$ cat src/rtl/gf_mult_seq.sv
// Sequential GF(2^W) multiplier. Shift-and-add over S multiplier bits per
// clock with modular reduction folded into each multiplicand doubling.
// Valid/ready on both sides; one operation in flight at a time.
module gf_mult_seq #(
    parameter int             W    = 8,
    parameter logic [W-1:0]   POLY = W'('h1B),
    parameter int             S    = 1
) (
    input  logic         clk,
    input  logic         reset_n,
    input  logic         in_valid,
    output logic         in_ready,
    input  logic [W-1:0] a,
    input  logic [W-1:0] b,
    output logic         out_valid,
    input  logic         out_ready,
    output logic [W-1:0] y
);

    localparam int STEPS = W / S;
    localparam int CW    = $clog2(STEPS + 1);
    localparam logic [CW-1:0] LAST = CW'(STEPS - 1);

    // The multiplier must be consumed in whole chunks of S bits.
    if ((S < 1) || (W % S != 0)) begin : g_bad_s
        $error("gf_mult_seq: W must be a positive multiple of S");
    end

    typedef enum logic [1:0] {IDLE, RUN, DONE} state_t;

    state_t         state_q, state_d;
    logic [W-1:0]   a_q, a_d;
    logic [W-1:0]   b_q, b_d;
    logic [W-1:0]   p_q, p_d;
    logic [W-1:0]   y_q, y_d;
    logic [CW-1:0]  cnt_q, cnt_d;
    logic [W-1:0]   a_step, b_step, p_step;

    // Multiply by x modulo the field polynomial (x^W term is implicit).
    function automatic logic [W-1:0] xtime(input logic [W-1:0] v);
        return {v[W-2:0], 1'b0} ^ (v[W-1] ? POLY : '0);
    endfunction

    // S chained sub-steps: conditional accumulate, double A, shift B.
    always_comb begin
        a_step = a_q;
        b_step = b_q;
        p_step = p_q;
        for (int i = 0; i < S; i++) begin
            if (b_step[0]) p_step = p_step ^ a_step;
            a_step = xtime(a_step);
            b_step = b_step >> 1;
        end
    end

    // Next-state and handshake outputs; operands only sampled in IDLE.
    always_comb begin
        state_d   = state_q;
        a_d       = a_q;
        b_d       = b_q;
        p_d       = p_q;
        y_d       = y_q;
        cnt_d     = cnt_q;
        in_ready  = 1'b0;
        out_valid = 1'b0;
        unique case (state_q)
            IDLE: begin
                in_ready = 1'b1;
                if (in_valid) begin
                    a_d     = a;
                    b_d     = b;
                    p_d     = '0;
                    cnt_d   = '0;
                    state_d = RUN;
                end
            end
            RUN: begin
                a_d   = a_step;
                b_d   = b_step;
                p_d   = p_step;
                cnt_d = cnt_q + 1'b1;
                // Fixed-length run: no early exit when B drains to zero.
                if (cnt_q == LAST) begin
                    y_d     = p_step;
                    state_d = DONE;
                end
            end
            DONE: begin
                out_valid = 1'b1;
                if (out_ready) state_d = IDLE;
            end
            default: state_d = IDLE;
        endcase
    end

    // State and datapath registers; reset clears everything immediately.
    always_ff @(posedge clk or negedge reset_n) begin
        if (!reset_n) begin
            state_q <= IDLE;
            a_q     <= '0;
            b_q     <= '0;
            p_q     <= '0;
            y_q     <= '0;
            cnt_q   <= '0;
        end else begin
            state_q <= state_d;
            a_q     <= a_d;
            b_q     <= b_d;
            p_q     <= p_d;
            y_q     <= y_d;
            cnt_q   <= cnt_d;
        end
    end

    assign y = y_q;

endmodule

$ cat config.mk
export PLATFORM = asap7
export DESIGN_NAME = gf_mult_seq
export DESIGN_NICKNAME = d
export VERILOG_FILES = /design/src/rtl/gf_mult_seq.sv
export SDC_FILE = /design/constraint.sdc
export NUM_CORES = 1
export LEC_CHECK = 0
export ABC_AREA = 1
export BUFFER_PORTS_ARGS = -buffer_cell BUFx3_ASAP7_75t_R
export CORE_ASPECT_RATIO = 1.2
export CORE_UTILIZATION = 58
export CORNER = TC
export DETAILED_ROUTE_END_ITERATION = 10
export PLACE_DENSITY = 0.86
export SETUP_SLACK_MARGIN = 10.0
export SYNTH_ARGS = -nofsm -noshare
export SYNTH_HDL_FRONTEND = slang
export SYNTH_SLANG_ARGS = --single-unit
$ cat constraint.sdc
# times in ps, capacitances in fF
create_clock -name clk -period 260 [get_ports clk]
set_input_delay 26 -clock clk [delete_from_list [all_inputs] [get_ports clk]]
set_output_delay 26 -clock clk [all_outputs]
set_load 5 [all_outputs]
**After elaboration in Yosys (flattened, before gate mapping)**

Cells that the tools add are included.

- Register bits after elaboration: 38
- Output and inout port bits: 10
- Logic and storage cells: 36

- Add/subtract/negate cells: 1
- Equal/unequal tests: 6
- Muxes and demuxes: 16
- Bitwise logic cells: 2
- Reduce and logical (&&, ||, !) cells: 5

Operators by type and width:

| kind | count |
|---|---|
| 8-bit one-hot mux with 2 select lines | 3 |
| 8-bit two-way mux | 4 |
| 4-bit one-hot mux with 2 select lines | 1 |
| 8-bit by 5-bit bitwise XOR with 8-bit output | 1 |
| 8-bit bitwise XOR | 1 |
| 2-bit two-way mux | 3 |
| 2-bit inequality test (second input constant) | 3 |
| 2-bit one-hot mux with 3 select lines | 1 |
| 5-bit two-way mux | 1 |
| 4-bit by 1-bit adder with 4-bit output (second input constant) | 1 |
| 4-bit by 3-bit equality test with 1-bit output (second input constant) | 1 |
| 4-bit two-way mux | 1 |
| 2-bit AND reduction | 2 |
| 3-bit AND reduction | 1 |
| 2-bit by 1-bit equality test with 1-bit output (second input constant) | 1 |
| 2-bit equality test (second input constant) | 1 |
| 2-bit logical NOT | 1 |
| 1-bit two-way mux | 2 |
| 2-bit nonzero test | 1 |

**Logic depth before layout (Yosys ltp)**

Gate-level depths: netlist (run 1).

- Depth after elaboration: 3
- Mapped depth: 6
- Depth with buffers taken out: 5

**Least setup slack after synthesis (run 1)**

Ideal clock, no wire load.

- Path type: register -> register
- Start: register state_q[1]
- End: register a_q[2]
- Setup time: 22.3 ps
- Arrival: 196.0 ps
- Data required time: 237.7 ps
- Slack: 41.7 ps
- Stages on the path, launching flop included: 7
- Clock period less this slack: 218.3 ps
- Cell sequence: DFFASRHQNx1 > INVx2 > NOR2x1 > BUFx2 > NAND2x1 > OAI21x1 > AOI21x1

- Cells in the longest elaborated chain, start to end: 3

Ends and longest elaborated chain:

| element | RTL line | text |
|---|---|---|
| start, declared | 31 | `state_t state_q, state_d;` |
| start signal, assigned | 106 | `state_q <= state_d;` |
| 2-bit by 1-bit equality test with 1-bit output or 2-bit logical NOT (tied branches) | 66 | `unique case (state_q)` |
| 2-bit nonzero test (no source line) or 2-bit inequality test (tied branches) | - |  |
| 2-bit AND reduction (no source line) | - |  |
| end signal, assigned | 100 | `a_q <= '0;` |
| end signal, assigned | 107 | `a_q <= a_d;` |
| end, declared | 32 | `logic [W-1:0] a_q, a_d;` |

Parallel ways exist; a longest one is shown, timed or not.
A chain may end at the register's enable or synchronous reset.

**Final worst setup path (run 1)**

- Start: register state_q[0]
- End: register b_q[2]

- Cells in the longest elaborated chain, start to end: 3

Ends and longest elaborated chain:

| element | RTL line | text |
|---|---|---|
| 2-bit by 1-bit equality test with 1-bit output or 2-bit logical NOT (tied branches) | 66 |  |
| 2-bit nonzero test (no source line) or 2-bit inequality test (tied branches) | - |  |
| 2-bit AND reduction (no source line) | - |  |
| end signal, assigned | 101 | `b_q <= '0;` |
| end signal, assigned | 108 | `b_q <= b_d;` |
| end, declared | 33 | `logic [W-1:0] b_q, b_d;` |

Parallel ways exist; a longest one is shown, timed or not.

==> summary.md, run 1 <==
| Metric | Value |
|---|---|
| Drt pass-1 iters | `2` |
| First-pass GRT wire length | `901 um` |
| Worst-Margin Slew | `103 ps` |
| GR Overflow Total | `0` |
| Max transition margin | `67.7%` |
| Buffers added on ports | `29` |
| Endpoints failing setup | `0` |
| Multi-input logic area | `14.1 um2` |
| Die area | `85.6 um2` |
| Area growth syn-to-layout | `26.5%` |
| CTS max path bufs | `2` |
| CP Launch Type | `flop` |
| FILL cells | `253` |
| DP Wirelength | `355 um` |
| Crit-path max FO | `24` |
| Clock root buffer master | `BUFx2` |
| Cell taking the most area after synthesis | `DFFASRHQNx1` |
| Skew final | `4.91 ps` |
| Status | `complete, no violations` |
| CORE AREA | `51.2 um2` |
| Synth area leaders | `DFFASRHQNx1, OAI21x1, XOR2x2, AOI21x1, NAND2x1` |
| DRT iter0 DRCs | `42` |
| Std cell rows | `29` |
| Drt total wl | `509 um` |
| Mapped Area | `30.4 um2` |
| Yosys top cell area share | `47.3%` |
| Vias in the first global route | `2,032` |
| N_diodes | `0` |
| Period utilization | `92.8%` |
| Slew Viols, Final | `0` |
| Residual DRC | `0` |
| Final Util | `75.2%` |
| Simple-gate share of the synthesized area | `15.8%` |
| Arr. time, crit path | `277 ps` |
| GPL Wtd Cong | `0.513` |
| Minimum clock period | `241 ps` |
| Vias | `2,023` |
| GRT Resource Usage Total | `8.06%` |
| Setup TNS | `0 ps` |
| ANT nets after route | `0` |
| FF+latch area | `14.4 um2` |
| Worst setup path class | `flop to flop` |
| Clock buffer count from CTS | `5` |
| Data required, critical path | `296 ps` |
| Clock Latency Late Sink | `53 ps` |
| CTS tree | `built` |
| Adder-cell share of the synthesized area | `0%` |
| Ys flop type | `DFFASRHQNx1` |
| Fmax | `4140 MHz` |
| Hold Path Class | `input port to flop` |
| Mapped Cells | `190` |
| Final Hold Vio Count | `0` |
| CTS-repair resized insts | `0` |
| Xor-xnor portion of the synthesized cell area | `5.80%` |
| Post-synthesis async set-or-reset flop share | `100%` |
| PD cells | `27,400 nW/um2` |
| Compound-Gate Fraction of Synth Area | `24.8%` |
| DIE HEIGHT | `9.93 um` |
| Vias/cell | `5.92` |
| Hold path cells | `3` |
| Starting Density | `59.5%` |
| Count of cell types in the netlist | `25` |
| Die Width | `8.61 um` |
| Worst-case reg-to-reg path depth | `5` |
| Largest net degree at the start of global routing | `25` |
| P_leak | `25.7 nW` |
| Share of cells above drive strength 1 | `35.6%` |
| RSZ-0062 raised after global routing | `false` |
| # IOs | `30` |
| Nature of the critical path endpoint | `flop` |
| Seq/Total Area, Yosys | `47.3%` |
| Wirelength per Cell | `1.49 um` |
| Synth Register Bits | `38` |
| Max_cap viols | `0` |
| Htree depth | `2` |
| Yosys warning total | `1` |
| Reg clk slew, reported paths | `35 ps` |
| Clock Sinks | `38` |
| Max VDD drop | `8.32 mV` |
| Largest family of logic cells by synthesized area | `compound AO/OA/AOI/OAI gates` |
| Avg Inst Size Synth | `0.160 um2` |
| Fin nets | `303` |
==> kinds of logic (layout without fill, tap and decap cells) <==
logic type      Yosys count  count (layout)
compound gates           63              63
xor+xnor                 11              11
buf+inv                  25              82
flops                    38              38
other cells               1              38
simple gates             52              52
==> cells in the mapped netlist (2+ instances only) <==
library cell  count
DFFASRHQNx1      38
OAI21x1          37
NAND2x1          16
NOR2x1           16
AOI21x1          14
AND2x2           13
INVx1            12
XOR2x2           11
OAI22x1           8
BUFx3             4
BUFx2             3
OR2x2             3
BUFx6f            2
OA21x2            2
==> power breakdown <==
part	leakage (nW)	total (mW)	switching [mW]	internal [mW]
Clock	1.03	0.111	0.0575	0.0533
Sequential	6.59	0.364	0.0761	0.288
Combinational	18.1	0.578	0.325	0.253
==> layout make-up <==
class	count	area share [%]
inverter	15	1.93
multi-input combinational	126	36.7
timing repair buffer	59	13.0
clock inverter	1	0.189
tap	58	4.40
clock buffer	7	2.01
sequential	38	37.4
tie	38	4.32
==> critical path, cell delays in order (launching register included) <==
cell and delay [ps]:
DFFASRHQNx1 83, INVx3 25, OAI21x1 26, INVx4 34, BUFx3 39, AOI21x1 14
==> timing repair <==
action	in CTS	in global routing
hold buffers	21	1
setup buffers	0	1
endpoints found under the hold margin	55	1
endpoints found under the setup margin	0	10
==> metrics by stage <==
| stage | worst slack [ps] | total power [mW] | instances | hold WS (ps) | area (um2) |
|---|---|---|---|---|---|
| 3_5_place_dp | 15.7 | 0.941 | 311 | 45.8 | 35.9 |
| 6_report | 18.6 | 1.05 | 342 | 2.48 | 38.5 |
| 3_3_place_gp | 23.5 | 0.932 | 311 | 45.7 | 35.9 |
| 4_1_cts | 14.6 | 1.05 | 340 | 0.593 | 38.3 |
| 5_1_grt | 10.6 | 1.09 | 342 | 0.463 | 38.5 |
| 2_1_floorplan | 41.7 | 0.875 | 227 | 4.84 | 32.0 |
==> path summary, 6_finish.rpt <==
kind | start | end | slack (ps)
worst max-delay path | state_q[0] | b_q[2] | 19
worst min-delay path | b[7] | b_q[7] | 2
worst max register to register | state_q[0] | b_q[2] | 19
worst min register to register | cnt_q[3] | cnt_q[3] | 55
max in group asynchronous | reset_n | y[5] | 158
min in group asynchronous | reset_n | b_q[5] | 16
==> cell usage in the layout, fill, tap and decap left out, types with 11 or more instances in the layout <==
cell type	n
DFFASRHQNx1	38
TIEHIx1	38
OAI21x1	37
BUFx3	34
BUFx2	27
NOR2x1	16
NAND2x1	16
AOI21x1	14
AND2x2	13
INVx1	12
XOR2x2	11
==> state kept, by name, summed over array words and instances (netlist names) <==
signal	count
state_q	2
cnt_q	4
y	8
p_q	8
a_q	8
b_q	8
==> per-layer routing <==
metal / vias to the layer above / GRT usage (%) / routed length [um]
M1: 765 / - / -
M2: 1127 / 16.4 / 178
M3: 110 / 17.6 / 269
M4: 21 / 2.70 / 44
M5: 0 / 2.52 / 16
M6: 0 / 0 / 0
M7: - / 0 / 0
No activity file was read; power rests on OpenSTA's default activity.
==> inputs of run 2 (changes only) <==
--- a/config.mk
+++ b/config.mk
@@ -8,10 +8,10 @@
 export ABC_AREA = 1
 export BUFFER_PORTS_ARGS = -buffer_cell BUFx3_ASAP7_75t_R
 export CORE_ASPECT_RATIO = 1.2
-export CORE_UTILIZATION = 58
+export CORE_UTILIZATION = 35
 export CORNER = TC
 export DETAILED_ROUTE_END_ITERATION = 10
-export PLACE_DENSITY = 0.86
+export PLACE_DENSITY = 0.6
 export SETUP_SLACK_MARGIN = 10.0
 export SYNTH_ARGS = -nofsm -noshare
 export SYNTH_HDL_FRONTEND = slang
==> summary.md, run 2 (synthesis gave the netlist of run 1 again) <==
| Metric | Value |
|---|---|
| Die Width | `10.5 um (+22%)` |
| Max VDD drop | `5.74 mV (-31%)` |
| Die area | `128 um2 (+50%)` |
| Buffers added on ports | `29 (unchanged)` |
| Critical register-to-register path startpoint | `state_q[0]` |
| DRT iter0 DRCs | `27 (-36%)` |
| Crit. Startpoint | `state_q[0]` |
| Fmax | `4110 MHz (-0.70%)` |
| GRT Resource Usage Total | `5.27% (-2.8 points)` |
| P_leak | `26.4 nW (+2.5%)` |
| First-pass GRT wire length | `874 um (-3.0%)` |
| DIE HEIGHT | `12.2 um (+23%)` |
| Vias | `2,035 (+0.59%)` |
| CTS tree | `built` |
| Slew Viols, Final | `0 (unchanged)` |
| CTS max path bufs | `2 (unchanged)` |
| Area growth syn-to-layout | `30.9%` |
| Setup TNS | `0 ps (unchanged)` |
| R2R Setup Slk | `17 ps (-2 ps)` |
| Worst setup margin | `16.9 ps (-1.70 ps)` |
| ANT nets after route | `0 (unchanged)` |
| Most common cell after layout, fill and taps aside | `BUFx2` |
| Reg clk slew, reported paths | `37 ps (+2 ps)` |
| Final Hold Vio Count | `0 (unchanged)` |
| Htree depth | `2 (unchanged)` |
| N_diodes | `0 (unchanged)` |
| Skew final | `6.16 ps (+1.25 ps)` |
| RSZ-0062 raised after global routing | `false` |
| Vias in the first global route | `1,831 (-9.9%)` |
| Std cell rows | `37 (+28%)` |
| CP endpoint | `y[2]` |
| Hold Path Class | `input port to flop` |
| # IOs | `30 (unchanged)` |
| Period utilization | `93.5% (+0.65 points)` |
| Min-delay src | `out_ready` |
| Pre-CTS WS | `19.6 ps (+3.90 ps)` |
| Worst reg2reg endpoint | `y[2]` |
| Worst-case reg-to-reg path depth | `4 (-1)` |
| GPL Wtd Cong | `0.524 (+2.2%)` |
| Max transition margin | `61.9% (-5.8 points)` |
| Crit-path max FO | `29 (+21%)` |
| Largest net degree at the start of global routing | `30 (+20%)` |
| Wirelength per Cell | `1.47 um (-1.3%)` |
| GR Overflow Total | `0 (unchanged)` |
| Starting Density | `35.9% (-24 points)` |
| Vias/cell | `5.49 (-7.3%)` |
| Status | `complete, no violations` |
| Endpoints failing setup | `0 (unchanged)` |
| Worst setup path class | `flop to flop` |
| Data required, critical path | `296 ps (about the same)` |
| CORE AREA | `84.7 um2 (+66%)` |
| Clock Latency Late Sink | `56 ps (+3 ps)` |
| Fin nets | `316 (+4.3%)` |
| Nature of the critical path endpoint | `flop` |
| Clock Sinks | `38 (unchanged)` |
| Drt total wl | `545 um (+7.1%)` |
| Clock root buffer master | `BUFx2` |
| Most frequent cells in the layout | `BUFx2, DFFASRHQNx1, TIEHIx1, OAI21x1, BUFx3` |
| Residual DRC | `0 (unchanged)` |
| Share of cells above drive strength 1 | `38.4% (+2.8 points)` |
| Minimum clock period | `243 ps (+1.70 ps)` |
| Worst-Margin Slew | `122 ps (+18.5 ps)` |
| DP Wirelength | `366 um (+3.2%)` |
| Clock buffer count from CTS | `5 (unchanged)` |
| Max_cap viols | `0 (unchanged)` |
| Drt pass-1 iters | `4 (+2)` |
| CP Launch Type | `flop` |
| Arr. time, crit path | `279 ps (+2 ps)` |
| PD cells | `26,500 nW/um2 (-3.2%)` |
run 2: changes by cell type in the layout (fill, tap and decap cells not counted), sizes merged:
cell  previous run  this run
BUF             66        79
run 2: layout make-up:
class | instances | area (um2)
clock buffer | 7 | 0.744
clock inverter | 1 | 0.0875
fill | 429 | 44.9
inverter | 15 | 0.758
multi-input combinational | 126 | 14.1
sequential | 38 | 14.4
tap | 74 | 2.16
tie | 38 | 1.66
timing repair buffer | 72 | 5.90
run 2: report_power, final:
part,internal (mW),switching (mW),total (mW)
Combinational,0.255,0.325,0.580
Sequential,0.287,0.0755,0.363
Clock,0.0504,0.0613,0.112
run 2: worst min path at each step:
stage / endpoint / slack [ps] / cells after the start
after floorplan: a_q[0] / 5 / 0
after global placement: b_q[3] / 48 / 1
after detailed placement: b_q[3] / 48 / 1
after CTS: b_q[0] / 0.09 / 4
after global routing: a_q[7] / 0.4 / 4
final: state_q[1] / 3 / 4
run 2: timing repair:
| action | CTS | global route |
|---|---|---|
| endpoints found under the setup margin | 0 | 9 |
| gates resized for setup | 0 | 1 |
| hold endpoints to repair | 55 | 12 |
| hold buffers | 23 | 12 |
| setup buffers | 0 | 2 |
run 2: layer usage:
metal	vias to the layer above	routed length, um	part of all wire (%)	global-route usage, %
M3	83	275	50	10.6
M6	0	0	0	0
M1	791	-	-	-
M4	16	44	8.1	2.27
M7	-	0	0	0
M2	1145	207	38	11.3
M5	0	17	3.1	1.72
run 2: per-stage QoR:
step	std cells	cell area (um2)	utilization, %	total power [mW]	hold WS [ps]
CTS	357	38.8	45.8	1.06	0.0859
detailed placement	326	36.3	42.8	0.943	48.2
global placement	326	36.3	42.8	0.940	48.0
finish	371	39.8	47.0	1.05	2.72
global route	371	39.8	47.0	1.10	0.405
floorplan	227	32.0	-	0.875	4.84
run 2: critical path, cell delays in order, from the launching register on:
cell and delay (ps):
DFFASRHQNx1 84, NOR2x1 24, BUFx6f 37, NAND3x2 40, OAI21x1 23
